<file path="config.mk">
export PLATFORM = ihp-sg13g2
export DESIGN_NAME = decode_stage
export DESIGN_NICKNAME = d
export VERILOG_FILES = /design/src/rtl/decode_stage.sv
export SDC_FILE = /design/constraint.sdc
export NUM_CORES = 1
export LEC_CHECK = 0
export ABC_AREA = 1
export BUFFER_PORTS_ARGS = -buffer_cell sg13g2_buf_4
export CAP_MARGIN = 0
export CORE_MARGIN = 20
export CORE_UTILIZATION = 55
export CTS_CLUSTER_SIZE = 6
export DETAILED_ROUTE_END_ITERATION = 7
export GPL_TIMING_DRIVEN = 0
export PLACE_DENSITY = 0.84
export SETUP_SLACK_MARGIN = 0.2
export SLEW_MARGIN = 20
export SYNTH_ARGS = -nofsm -noshare
export SYNTH_HDL_FRONTEND = slang
export SYNTH_SLANG_ARGS = --single-unit
export TNS_END_PERCENT = 20
</file>
<file path="constraint.sdc">
create_clock -name clk_i -period 3.1 [get_ports clk_i]
set_clock_uncertainty 0.05 [all_clocks]
set_input_delay 0.155 -clock clk_i [delete_from_list [all_inputs] [get_ports clk_i]]
set_output_delay 0.155 -clock clk_i [all_outputs]
set_load 0.005 [all_outputs]
</file>
<file path="src/rtl/decode_stage.sv">
// MIPS decode pipeline stage: one instruction in, one registered
// control bundle out, with load-use interlock, flush and stall counter.
module decode_stage #(
  parameter int unsigned RA_REG    = 31,
  parameter int unsigned EXT_OPS   = 0,
  parameter int unsigned HAZARD_EN = 1,
  parameter int unsigned CNT_W     = 16
) (
  input  logic             clk_i,
  input  logic             rst_i,
  input  logic             flush_i,
  input  logic             in_valid_i,
  input  logic [31:0]      in_instr_i,
  output logic             in_ready_o,
  output logic             out_valid_o,
  input  logic             out_ready_i,
  output logic [3:0]       out_alu_op_o,
  output logic             out_alu_b_reg_o,
  output logic [4:0]       out_rs1_addr_o,
  output logic [4:0]       out_rs2_addr_o,
  output logic [4:0]       out_rd_addr_o,
  output logic             out_rd_we_o,
  output logic [1:0]       out_src_rd_o,
  output logic [31:0]      out_imm_o,
  output logic             out_store_o,
  output logic [2:0]       out_cf_o,
  output logic             out_illegal_o,
  output logic [CNT_W-1:0] stall_cnt_o
);

  localparam logic [1:0] SRC_ALU = 2'd0;
  localparam logic [1:0] SRC_MEM = 2'd1;
  localparam logic [1:0] SRC_PC4 = 2'd2;
  localparam logic [3:0] INSTR_ADD = 4'b0000;
  localparam logic [2:0] CF_BEQ = 3'd1;
  localparam logic [2:0] CF_BNE = 3'd2;
  localparam logic [2:0] CF_J   = 3'd3;
  localparam logic [2:0] CF_JAL = 3'd4;
  localparam logic [2:0] CF_JR  = 3'd5;
  localparam logic [4:0] RA_ADDR = 5'(RA_REG);
  localparam bit EXT_ON = (EXT_OPS != 0);
  localparam bit HAZ_ON = (HAZARD_EN != 0);

  typedef struct packed {
    logic [3:0]  alu_op;
    logic        b_reg;
    logic [4:0]  rs1;
    logic [4:0]  rs2;
    logic [4:0]  rd;
    logic        we;
    logic [1:0]  src;
    logic [31:0] imm;
    logic        store;
    logic [2:0]  cf;
    logic        illegal;
    logic        is_load;
  } bundle_t;

  bundle_t dec;
  bundle_t bun_q, bun_d;
  logic valid_q, valid_d;
  logic [CNT_W-1:0] cnt_q, cnt_d;
  logic uses_rt;
  logic hazard;
  logic accept;

  logic [5:0]  op;
  logic [4:0]  rs, rt, rd, shamt;
  logic [5:0]  funct;
  logic [31:0] sext, zext, jimm;
  logic        r_alu;

  assign op    = in_instr_i[31:26];
  assign rs    = in_instr_i[25:21];
  assign rt    = in_instr_i[20:16];
  assign rd    = in_instr_i[15:11];
  assign shamt = in_instr_i[10:6];
  assign funct = in_instr_i[5:0];
  assign sext  = {{16{in_instr_i[15]}}, in_instr_i[15:0]};
  assign zext  = {16'd0, in_instr_i[15:0]};
  assign jimm  = {4'd0, in_instr_i[25:0], 2'b00};
  assign r_alu = (shamt == 5'd0) &&
    (funct == 6'h20 || funct == 6'h22 || funct == 6'h24 ||
     funct == 6'h25 || funct == 6'h2A);

  // Decode the incoming word into a control bundle.
  always_comb begin
    dec     = '0;
    uses_rt = 1'b0;
    dec.rs1 = rs;
    dec.rs2 = rt;
    dec.src = SRC_ALU;
    unique case (op)
      6'h00: begin
        if (r_alu) begin
          dec.alu_op = funct[3:0];
          dec.b_reg  = 1'b1;
          dec.rd     = rd;
          dec.we     = 1'b1;
          uses_rt    = 1'b1;
        end else if (funct == 6'h08) begin
          dec.cf = CF_JR;
        end else begin
          dec.illegal = 1'b1;
        end
      end
      6'h23: begin
        dec.alu_op  = INSTR_ADD;
        dec.rd      = rt;
        dec.we      = 1'b1;
        dec.src     = SRC_MEM;
        dec.imm     = sext;
        dec.is_load = 1'b1;
      end
      6'h2B: begin
        dec.alu_op = INSTR_ADD;
        dec.rd     = rt;
        dec.imm    = sext;
        dec.store  = 1'b1;
        uses_rt    = 1'b1;
      end
      6'h08, 6'h0C: begin
        dec.alu_op = {1'b0, op[2:0]};
        dec.rd     = rt;
        dec.we     = 1'b1;
        dec.imm    = op[2] ? zext : sext;
      end
      6'h0D: begin
        if (EXT_ON) begin
          dec.alu_op = {1'b0, op[2:0]};
          dec.rd     = rt;
          dec.we     = 1'b1;
          dec.imm    = zext;
        end else begin
          dec.illegal = 1'b1;
        end
      end
      6'h0A: begin
        if (EXT_ON) begin
          dec.alu_op = 4'b1010;
          dec.rd     = rt;
          dec.we     = 1'b1;
          dec.imm    = sext;
        end else begin
          dec.illegal = 1'b1;
        end
      end
      6'h04, 6'h05: begin
        dec.rd  = rt;
        dec.imm = sext;
        dec.cf  = op[0] ? CF_BNE : CF_BEQ;
        uses_rt = 1'b1;
      end
      6'h02: begin
        dec.imm = jimm;
        dec.cf  = CF_J;
      end
      6'h03: begin
        dec.rd  = RA_ADDR;
        dec.we  = 1'b1;
        dec.src = SRC_PC4;
        dec.imm = jimm;
        dec.cf  = CF_JAL;
      end
      default: dec.illegal = 1'b1;
    endcase
  end

  // Load-use interlock and input handshake.
  always_comb begin
    hazard = HAZ_ON && in_valid_i && valid_q &&
      bun_q.is_load && (bun_q.rd != 5'd0) &&
      ((rs == bun_q.rd) || (uses_rt && (rt == bun_q.rd)));
    in_ready_o = !flush_i && !hazard &&
      (!valid_q || out_ready_i);
    accept = in_valid_i && in_ready_o;
  end

  // Next-state for output register and stall counter.
  always_comb begin
    valid_d = valid_q;
    bun_d   = bun_q;
    cnt_d   = cnt_q;
    if (flush_i) begin
      valid_d = 1'b0;
    end else if (accept) begin
      valid_d = 1'b1;
      bun_d   = dec;
    end else if (out_ready_i) begin
      valid_d = 1'b0;
    end
    if (!flush_i && hazard && out_ready_i &&
        (cnt_q != {CNT_W{1'b1}})) begin
      cnt_d = cnt_q + CNT_W'(1);
    end
  end

  // State registers with synchronous reset.
  always_ff @(posedge clk_i) begin
    if (rst_i) begin
      valid_q <= 1'b0;
      bun_q   <= '0;
      cnt_q   <= '0;
    end else begin
      valid_q <= valid_d;
      bun_q   <= bun_d;
      cnt_q   <= cnt_d;
    end
  end

  assign out_valid_o     = valid_q;
  assign out_alu_op_o    = bun_q.alu_op;
  assign out_alu_b_reg_o = bun_q.b_reg;
  assign out_rs1_addr_o  = bun_q.rs1;
  assign out_rs2_addr_o  = bun_q.rs2;
  assign out_rd_addr_o   = bun_q.rd;
  assign out_rd_we_o     = bun_q.we;
  assign out_src_rd_o    = bun_q.src;
  assign out_imm_o       = bun_q.imm;
  assign out_store_o     = bun_q.store;
  assign out_cf_o        = bun_q.cf;
  assign out_illegal_o   = bun_q.illegal;
  assign stall_cnt_o     = cnt_q;

endmodule
</file>
---- After elaboration in Yosys (flattened, before gate mapping) ----
Index checks and enable logic that the tools add are counted.
word-level totals
  bits in writable memories ............... 0
  register bits ........................... 78
  memories ................................ 0
  bits of input ports ..................... 37
  output and inout bits ................... 78
  ROM bits ................................ 0
  logic and storage cells ................. 89
  latch bits .............................. 0
cells by class
  shifts and indexed selects .............. 0
  add/sub/neg operators ................... 1
  mux-type cells .......................... 21
  multipliers ............................. 0
  divide/modulo/power cells ............... 0
  reductions and logical operators ........ 35
  magnitude comparators ................... 0
  bitwise operators ....................... 1
  eq/ne operators ......................... 17
operator list
  operator                                             number
  case mux 32 bit (3 select lines)                     1
  equality test 6 bit, second input constant           7
  two-way mux 32 bit                                   1
  equality test 6 x 4 -> 1 bit, second input constant  3
  adder 16 x 1 -> 16 bit, second input constant        1
  inequality test 16 bit, second input constant        1
  case mux 5 bit (3 select lines)                      1
  equality test 6 x 2 -> 1 bit, second input constant  2
  equality test 6 x 3 -> 1 bit, second input constant  2
  logical AND 1 bit                                    12
  case mux 3 bit (4 select lines)                      1
  equality test 5 bit                                  2
  case mux 4 bit (2 select lines)                      1
  OR reduction 2 bit                                   4
  OR reduction 4 bit                                   2
  OR reduction 8 bit                                   1
  two-way mux 1 bit                                    7
  zero test 6 bit                                      1
  logical OR 1 bit                                     6
  two-way mux 6 bit                                    1
  case mux 1 bit (2 select lines)                      3
  OR reduction 6 bit                                   1
  zero test 5 bit                                      1
  two-way mux 5 bit                                    1
  10 further kinds                                     12

---- Logic depth before layout (Yosys ltp) ----
Gate-level depths: netlist (run 1).
  word-level depth ........................ 16
  mapped depth ............................ 17
  gate-level depth less buffers ........... 17

---- Worst setup path after synthesis (run 1) ----
No wires, ideal clock.
  kind .................................... register to register
  start ................................... register cnt_q[3] (netlist: stall_cnt_o[3])
  end ..................................... register cnt_q[6] (netlist: stall_cnt_o[6])
  data required time ...................... 2.932 ns
  arrival time ............................ 1.416 ns
  path buffers ............................ 2
  setup slack ............................. 1.516 ns
  cell stages (with the launch flop) ...... 13
  library setup time ...................... 0.118 ns
  path through ............................ dfrbpq_1 > inv_1 > nor3_2 > nand4_1 > nor3_2 > nand3_1 > nor3_2 > nand3_1 > buf_4 > buf_8 > nand3_1 > nand2_2 > nor2_2
between the ends
  cells in the longest elaborated chain, start to end .. 2
  elaborated cells between the ends (all ways) .. 3
  those cells by class .................... 1 x add/sub; 1 x eq/ne; 1 x reduce/logical
RTL lines
  item                                                                            RTL line  RTL
  from (decl)                                                                     62        logic [CNT_W-1:0] cnt_q, cnt_d;
  from (signal assigned)                                                          207       cnt_q <= cnt_d;
  parallel branches: the longest is 2 deep, another holds adder 16 x 1 -> 16 bit  n/a
Parallel ways; which one is timed is not known.
A chain may end at the register's enable or synchronous reset.

---- Worst setup path after layout (run 1) ----
  start ................................... input in_instr_i[0]
  end ..................................... register bun_q (netlist bit out_imm_o[20])
between the ends
  cells in the longest elaborated chain, start to end .. 16
  elaborated cells between the ends (all ways) .. 20
  those cells by class .................... 5 x eq/ne; 2 x mux; 13 x reduce/logical
RTL lines
  item                               RTL line  RTL
  from (decl)                        13        input logic [31:0] in_instr_i,
  equality test 6 bit                83        (funct == 6'h20 || funct == 6'h22 || funct == 6'h24 ||
  logical OR 1 bit (3 in series)     83
  logical OR 1 bit *                 84        funct == 6'h25 || funct == 6'h2A);
  logical AND 1 bit *                82        assign r_alu = (shamt == 5'd0) &&
  two-way mux 1 bit *                95        if (r_alu) begin
  case mux 1 bit (2 select lines) *  93        unique case (op)
  logical AND 1 bit *                173       ((rs == bun_q.rd) || (uses_rt && (rt == bun_q.rd)));
  logical OR 1 bit *                 173
  logical AND 1 bit *                172       bun_q.is_load && (bun_q.rd != 5'd0) &&
  zero test 1 bit *                  174       in_ready_o = !flush_i && !hazard &&
  logical AND 1 bit * (2 in series)  174
  logical AND 1 bit *                176       accept = in_valid_i && in_ready_o;
  AND reduction 2 bit (no line) *    n/a
  to (signal assigned)               206       bun_q <= bun_d;
  to (decl)                          60        bundle_t bun_q, bun_d;
Mark *: on every way between the ends. The rest lies on a longest branch, timed or not.

==> impl_metrics.toml, run 1 <==
[detailed_routing]
routed_via_density = 5.70
drt_iter0_drc = 300
first_pass_iters = 5
wirelength_metal2_mm = 9.55
wl_metal4_mm = 1.02
vias = 4241
avgRoutedWirePerCell_um = 25.2
wl_metal3_mm = 8.18
routed_wl_mm = 18.7
drtAntennaViolNets = 0
drc = 0
dr.max_layer_used = "Metal4"

[final_layout]
multi_input_area_um2 = 3030
fin_util_pct = 82.5
antenna_cells = 0
final_area_um2 = 10300
seq_area_um2 = 3630
layout_commonest_cell = "buf_4"
final.fill_count = 491
drive_above_1_share_pct = 22.6
final_cell_mix = "buf_4, nand2_1, dfrbpq_1, tiehi, a21oi_1"
area_delta_synth_final_pct = 43.0
nNetsFinal = 777

[cts]
post-cts-setup-buffer-count = 0
tritoncts = "done"
clkTransAtPathRegs_ns = 0.03
cts_root_buf = "buf_4"
cts_htree_levels = 4
cts_buffer_depth = 2
insertion_delay_ns = 0.33
numClockSinks = 74
cts_buffers = 17

[hold_path]
hold_class = "primary input to flip-flop"

[grt]
overflow = 0
grt_pass1_wl_mm = 28.7
grt_max_degree = 17
antenna_found_initial = 0
grt_pass1_vias = 4200
grt_use_total_pct = 10.7

[timing]
rsz0062_at_grt = "false"
max_freq_mhz = 474
slew_headroom_pct = 87.5
finalHoldViolations = 0
min_period_over_period_pct = 68.0
worst_slew_pin_slew_ns = 0.315
maxSlewViolCount = 0
fin_crit_ns = 2.11
finalSetupViolations = 0
fanout_violations = 1
setup_tns_ns = 0

[pwr]
p_leak_nw = 218
power_density_nw_per_um2 = 213
vdd_drop_max_v = 0.00378

[setup_path]
crit_type = "primary input to flip-flop"
path_buf_inv = 7
worstPathArrival_ns = 2.26
critical_path_required_ns = 3.25
r2r_end = "stall_cnt_o[5]"
crit_path_end = "out_imm_o[20]"
cpMostUsedCell = "nand2_1"
startpoint_type = "primary input"
worst-path-max-fanout = 8
r2r_start = "stall_cnt_o[0]"
path_depth = 19
critPathSlowestCell = "dlygate4sd3_1"
cpLargestDelayFamily = "buffers and inverters"
r2r_cells = 13
slowest_delay_ns = 0.37
cp-end-kind = "flip-flop"
ff2ff_setup_slack_ns = 1.04
path_cells = "dlygate4sd3_1 > buf_4 > nand2b_1 > o21ai_1 > nand2_1 > nor2_1 > nand2_2 > nand2_1 > nand2_1 > nand2_1 > nand2_1 > nand3_1 > buf_2 > buf_2 > buf_1 > buf_2 > buf_1 > nand2_1 > a21oi_1"
cp-startpoint = "in_instr_i[0]"

[floorplanning]
dieWidth_um = 154
rows = 29
boundaryPins = 115
core_um2 = 12500
die_y_um = 154
start_util_pct = 57.7
die_area_um2 = 23800
nWellTaps = 0

[run_status]
status = "finished, violations left"
violations = "fanout limit"

[synthesis]
yosys.area.top_type = "dfrbpq_1"
synth_area_um2 = 7200
avgSynthCellArea_um2 = 14.7
synthCells = 490
synth_top_area_share_pct = 50.4
ys_seq_elements = 74
yosys-top-cells-area = "dfrbpq_1, a21oi_1, nand2_1"
synth_seq_area_share_pct = 50.4
synthFlopType = "dfrbpq_1"
yosysWarnings = 1
synth.distinct_cells = 28

[placed_design]
dpl_cell_area_um2 = 9560
port_buffers = 113
gp_congestion = 0.563
dp_hpwl_mm = 15.2

[flow_run]
drv_cap = 0
==> timing repair <==
item,4_1_cts,5_1_grt
endpoints found under the hold margin,19,1
hold buffers,18,1
endpoints found under the setup margin,0,0
gates resized for setup,0,0
==> synth_stat cells (2+ instances only) <==
cell and instances:
nor3_1 9, xnor2_1 7, xor2_1 3, and2_1 2, nand3_1 19, nand4_1 3
inv_1 45, buf_8 2, a21oi_1 69, buf_2 8, nor3_2 4, nor2_1 43
nand2b_1 8, buf_4 2, nor4_1 5, nand2_1 81, a22oi_1 21, o21ai_1 41
nor2b_1 3, buf_1 17, dfrbpq_1 74, nor2_2 11, nand2_2 8
==> final cells by class <==
type	instances	area share (%)
sequential	74	35.2
multi-input combinational	339	29.4
timing repair buffer	158	20.8
tie	74	5.22
clock buffer	17	3.81
buffer	29	2.64
inverter	47	2.56
clock inverter	6	0.317
==> tightest hold or removal path, delay by kind of cell <==
family          cells  cell delay [ns]
compound gates      2             0.14
buf+inv             1             0.07
==> worst min path at each step <==
| stage | from | end | cells after the start |
|---|---|---|---|
| finish | in_instr_i[4] | out_imm_o[6] | 3 |
| global route | in_instr_i[4] | out_imm_o[6] | 3 |
| floorplan | flush_i | out_valid_o | 1 |
| CTS | rst_i | stall_cnt_o[0] | 4 |
| global placement | out_store_o | out_store_o | 2 |
| detailed placement | out_store_o | out_store_o | 2 |
==> power by group <==
group          total [mW]  internal [mW]  switching (mW)
logic               0.195         0.0942           0.100
registers            1.34           1.33          0.0146
clock network       0.655          0.394           0.261
total                2.19           1.82           0.376
==> logic make-up (layout without fill, tap and decap cells) <==
kind of cell / Yosys count / in the layout / synth area share, %
AO/OA/AOI/OAI: 132 / 132 / 17.2
XOR/XNOR: 10 / 10 / 2.02
buffers and inverters: 76 / 257 / 7.44
flip-flops: 74 / 74 / 50.4
other: 1 / 74 / 0.101
AND/OR/NAND/NOR: 197 / 197 / 22.8
==> per-stage QoR <==
stage | power, mW | setup slack, ns | hold slack [ns] | cells
2_1_floorplan | 1.42 | 1.52 | 0.164 | 563
5_1_grt | 2.26 | 0.825 | 0.00140 | 744
3_3_place_gp | 1.52 | 1.28 | 0.231 | 676
6_report | 2.19 | 0.992 | 0.0121 | 744
4_1_cts | 2.19 | 1.01 | 0.00000525 | 743
3_5_place_dp | 1.53 | 0.940 | 0.233 | 702
==> sequential cells by signal, summed over array words and instances (netlist names) <==
name	flops
bun_q	1
out_alu_b_reg_o	1
out_alu_op_o	4
out_cf_o	3
out_illegal_o	1
out_imm_o	29
out_rd_addr_o	5
out_rd_we_o	1
out_rs1_addr_o	5
out_rs2_addr_o	5
out_src_rd_o	1
out_store_o	1
out_valid_o	1
stall_cnt_o	16
==> per-layer routing <==
metal   GRT usage (%)  up-vias
Metal5              0        -
Metal4          0.231        0
Metal3           16.4      209
Metal2           27.7     1921
Metal1              -     2111
(Power assumes the default switching activity.)
==> inputs of run 2 (changes only) <==
ABC_AREA = 0   (was 1)
CORE_UTILIZATION = 49   (was 55)
PLACE_DENSITY = 0.78   (was 0.84)
clock period = 1.7 ns   (was 3.1 ns; I/O delays follow)
==> impl_metrics.toml, run 2 <==
[grt]
grt_pass1_wl_mm = 31.0
grt_pass1_vias = 4452
grt_use_total_pct = 10.5
overflow = 0
antenna_found_initial = 0
grt_max_degree = 17

[timing]
rsz0062_at_grt = "true"
max_freq_mhz = 579
worst_slew_pin_slew_ns = 0.303
fin_ws_ns = -0.0268
slew_headroom_pct = 87.9
min_period_over_period_pct = 102
finalSetupViolations = 4
fin_crit_ns = 1.73
maxSlewViolCount = 0
fanout_violations = 1
finalHoldViolations = 0

[synthesis]
avgSynthCellArea_um2 = 16.3
synth_seq_area_share_pct = 48.8
synth.distinct_cells = 37
yosys.area.top_type = "dfrbpq_1"
yosys-top-cells-area = "dfrbpq_1, nor2_1, nor3_1"
ys_seq_elements = 74
yosys.cell_count.top_type = "dfrbpq_1"
synth_top_area_share_pct = 48.8
synth_common_cells = "dfrbpq_1, nor2_1, nor3_1"
synthFlopType = "dfrbpq_1"
synth_area_um2 = 7430
yosysWarnings = 1
synthCells = 455

[setup_path]
slowest_delay_ns = 0.22
cpLargestDelayFamily = "buffers and inverters"
crit_type = "flip-flop to flip-flop"
critical_path_required_ns = 1.86
cpMostUsedCell = "buf_1"
path_buf_inv = 7
r2r_start = "out_rd_addr_o[4]"
cp-startpoint = "out_rd_addr_o[4]"
cp-end-kind = "flip-flop"
worstPathArrival_ns = 1.89
path_cells = "buf_1 > buf_1 > xor2_1 > nor3_2 > nand4_1 > buf_4 > buf_1 > a21o_2 > buf_8 > buf_16 > buf_16 > or3_1 > a21oi_2"
worst-path-max-fanout = 8
critPathSlowestCell = "dfrbpq_2"
startpoint_type = "flip-flop"

[placed_design]
preCtsSetupSlack_ns = -0.387
port_buffers = 108
dp_hpwl_mm = 15.0
gp_congestion = 0.553

[floorplanning]
rows = 31
nWellTaps = 0
die_area_um2 = 26600
core_um2 = 14400
start_util_pct = 51.6
dieWidth_um = 163
boundaryPins = 115
die_y_um = 163

[detailed_routing]
first_pass_iters = 5
routed_via_density = 6.44
routed_wl_mm = 25.3
drt_iter0_drc = 388
avgRoutedWirePerCell_um = 33.2
drc = 0
vias = 4902
drtAntennaViolNets = 0

[hold_path]
hold_class = "primary input to flip-flop"
min_from = "in_instr_i[20]"

[pwr]
vdd_drop_max_v = 0.00439
p_leak_nw = 275
power_density_nw_per_um2 = 346

[run_status]
violations = "fanout limit, setup timing"
status = "finished, violations left"

[final_layout]
final.fill_count = 396
largest_reg_flops = 29
final_cell_mix = "buf_4, tiehi, buf_1, dfrbpq_1, nor2_2"
drive_above_1_share_pct = 39.2
layout_commonest_cell = "buf_4"
nNetsFinal = 794
fin_util_pct = 86.3
antenna_cells = 0
area_delta_synth_final_pct = 67.2

[cts]
cts_root_buf = "buf_4"
tritoncts = "done"
insertion_delay_ns = 0.34
cts_htree_levels = 4
numClockSinks = 74
clkTransAtPathRegs_ns = 0.04
cts_buffers = 17
cts_buffer_depth = 2

[flow_run]
drv_cap = 0
==> run 2: final cells by class <==
| cell class | instances | area (µm²) | area share (%) |
|---|---|---|---|
| multi-input combinational | 325 | 3780 | 30.5 |
| buffer | 43 | 836 | 6.73 |
| sequential | 74 | 3640 | 29.3 |
| timing repair buffer | 210 | 3140 | 25.3 |
| clock inverter | 6 | 32.7 | 0.263 |
| inverter | 12 | 65.3 | 0.526 |
| tie | 74 | 537 | 4.32 |
| clock buffer | 17 | 392 | 3.15 |
==> run 2: kinds of logic (layout without fill, tap and decap cells) <==
logic type | Yosys count | count (layout) | synth area share, %
AND/OR/NAND/NOR | 222 | 222 | 26.5
AO/OA/AOI/OAI | 88 | 88 | 13.6
flip-flops | 74 | 74 | 48.8
buffers and inverters | 55 | 288 | 7.86
XOR/XNOR | 11 | 11 | 2.15
multiplexers | 4 | 4 | 0.977
other | 1 | 74 | 0.0977
==> run 2: worst paths after layout <==
check | to | slack (ns) | depth (start not counted)
max | stall_cnt_o[7] | -0.03 | 13
min | out_rd_addr_o[4] | 0.03 | 4
max reg2reg | stall_cnt_o[7] | -0.03 | 13
min reg2reg | out_imm_o[11] | 0.25 | 2
==> run 2: what timing repair did <==
item	CTS	global route
endpoints found under the hold margin	46	2
pin swaps	23	91
hold buffers	32	1
gates resized for setup	52	147
endpoints found under the setup margin	74	74
setup buffers	30	7
==> run 2: stage by stage <==
stage	cells	setup TNS (ns)	instance area, µm²	total power, mW	hold slack, ns
finish	761	-0.0692	12400	4.30	0.0332
global route	761	-0.533	12400	4.41	0.0294
CTS	753	0	11200	4.11	-0.122
detailed placement	668	-17.03	9760	2.84	0.194
global placement	636	0	9530	2.82	0.187
floorplan	528	0	7960	2.64	0.0937
==> run 2: worst min-delay path, cell delays in order <==
cell and delay, ns:
buf_4 0.07, a221oi_1 0.10, and2_1 0.10, nor3_1 0.03
==> run 2: per-layer routing <==
metal	global-route usage (%)	routed length (µm)	vias to the layer above
Metal1	-	-	2194
Metal2	26.8	12900	2358
Metal3	16.1	10100	338
Metal4	0.379	2250	12
Metal5	0	67	-
==> run 2: power breakdown <==
part	total (mW)	switching (mW)	internal [mW]
Clock	1.23	0.507	0.720
Sequential	2.46	0.0313	2.43
Combinational	0.610	0.279	0.331
Total	4.30	0.817	3.48
==> inputs of run 3 (changes only) <==
ABC_AREA = 1   (was 0)
PLACE_DENSITY = 0.79   (was 0.78)
TNS_END_PERCENT = not set   (was 20)
==> impl_metrics.toml, run 3 (synthesized netlist as in run 1, its figures left out) <==
[setup_path]
startpoint_type = "flip-flop"
crit_type = "flip-flop to flip-flop"
cp-startpoint = "stall_cnt_o[1]"
worst-path-max-fanout = 6
cp-end-kind = "flip-flop"
r2r_cells = 13
r2r_start = "stall_cnt_o[1]"
ff2ff_setup_slack_ns = -0.13
critical_path_required_ns = 1.87
r2r_end = "stall_cnt_o[4]"
worstPathArrival_ns = 2.00
crit_path_end = "stall_cnt_o[4]"

[detailed_routing]
vias = 5266
routed_via_density = 6.40
drtAntennaViolNets = 0
avgRoutedWirePerCell_um = 33.7
routed_wl_mm = 27.7
drt_iter0_drc = 493
wl_metal4_mm = 3.80
drc = 0
first_pass_iters = 4
wirelength_metal2_mm = 13.8
wl_metal3_mm = 10.1

[cts]
cts_buffer_depth = 2
tritoncts = "done"
insertion_delay_ns = 0.34
cts_buffers = 17
cts_htree_levels = 4
numClockSinks = 74
cts_root_buf = "buf_4"
clkTransAtPathRegs_ns = 0.03

[timing]
max_freq_mhz = 548
min_period_over_period_pct = 107
rsz0062_at_grt = "true"
hold_ws_ns = 0.00533
fanout_violations = 1
maxSlewViolCount = 0
fin_crit_ns = 1.83
fin_ws_ns = -0.126
finalHoldViolations = 0
worst_slew_pin_slew_ns = 0.328
finalSetupViolations = 24
slew_headroom_pct = 86.9

[placed_design]
dp_hpwl_mm = 15.1
port_buffers = 113
gp_congestion = 0.555
dp_cells = 702

[floorplanning]
start_util_pct = 50.8
boundaryPins = 115
rows = 31
die_y_um = 161
core_um2 = 14200
nWellTaps = 0
dieWidth_um = 161
die_area_um2 = 26000

[final_layout]
drive_above_1_share_pct = 39.5
area_delta_synth_final_pct = 75.6
final_cell_mix = "buf_4, tiehi, buf_1, dfrbpq_1, nand2_2"
largest_reg_flops = 29
final_cells = 823
layout_commonest_cell = "buf_4"
nNetsFinal = 856
antenna_cells = 0

[grt]
grt_max_degree = 17
grt_use_total_pct = 11.7
antenna_found_initial = 0
grt_pass1_vias = 4609
grt_pass1_wl_mm = 33.8
overflow = 0

[pwr]
p_leak_nw = 259
power_density_nw_per_um2 = 339
vdd_drop_max_v = 0.00880

[flow_run]
drv_cap = 0

[run_status]
violations = "fanout limit, setup timing"
status = "finished, violations left"

[hold_path]
hold_class = "primary input to flip-flop"
## run 3: cell count changes in the layout (fill, tap and decap cells not counted), moves of 12 or more
cell / delta
a21o_1: -14
a21oi_2: +22
a221oi_1: -21
a22oi_1: +20
inv_1: +30
nand2_2: +43
nor2_1: +12
nor2_2: -20
nor3_2: -31
o21ai_1: +27
## run 3: where the power goes
group	switching, mW	total (mW)	internal [mW]
combinational	0.272	0.594	0.321
sequential	0.0298	2.45	2.42
clock	0.520	1.24	0.721
## run 3: repair_timing
item / 4_1_cts / 5_1_grt
setup buffers: 36 / 26
hold endpoints to repair: 37 / 1
gates resized for setup: 114 / 111
pin swaps: 36 / 40
hold buffers: 35 / 1
endpoints found under the setup margin: 73 / 75
## run 3: worst min-delay path by stage
stage                         startpoint            to  slack (ns)  depth (start not counted)
final                      in_instr_i[1]  out_imm_o[3]       0.005                          3
after global routing       in_instr_i[1]  out_imm_o[3]       -0.01                          3
after CTS                 in_instr_i[31]      bun_q[0]       0.002                          5
after detailed placement         flush_i   out_valid_o        0.18                          2
after global placement           flush_i   out_valid_o        0.18                          2
after floorplan                  flush_i   out_valid_o        0.09                          1
## run 3: per-layer routing
metal	vias to the layer above	global-route usage (%)	part of all wire (%)
Metal4	8	1.56	14
Metal1	2279	-	-
Metal2	2487	31.2	50
Metal5	-	0	0.24
Metal3	492	16.2	36
## run 3: layout make-up
type	count	area, µm²
repair buffers	237	3650
flip-flops and latches	74	3640
multi-input cells	339	3530
fillers	345	1530
plain buffers	29	586
tie cells	74	537
clock buffers	17	392
inverters	47	279
clock inverters	6	32.7
## run 3: per-stage QoR
stage	util, %	power, mW	setup WS (ns)	TNS, ns	cell area, µm²
2_1_floorplan	-	2.60	0.141	0	7730
3_3_place_gp	66.1	2.77	-0.0730	-1.27	9370
3_5_place_dp	67.5	2.79	-0.409	-13.11	9560
4_1_cts	81.7	4.12	0.0958	0	11600
5_1_grt	89.2	4.38	-0.186	-5.17	12600
6_report	89.2	4.29	-0.126	-1.36	12600
## run 3: worst max-delay path: stages (launching register included)
cell and delay, ns:
dfrbpq_2 0.19, nand2_2 0.08, nor3_2 0.10, nand4_1 0.19
nor3_2 0.16, nand3_1 0.17, nor3_2 0.14, nand3_1 0.13
buf_4 0.12, buf_8 0.08, nand2_2 0.10, inv_4 0.08
nor2_2 0.08, nor2_2 0.04
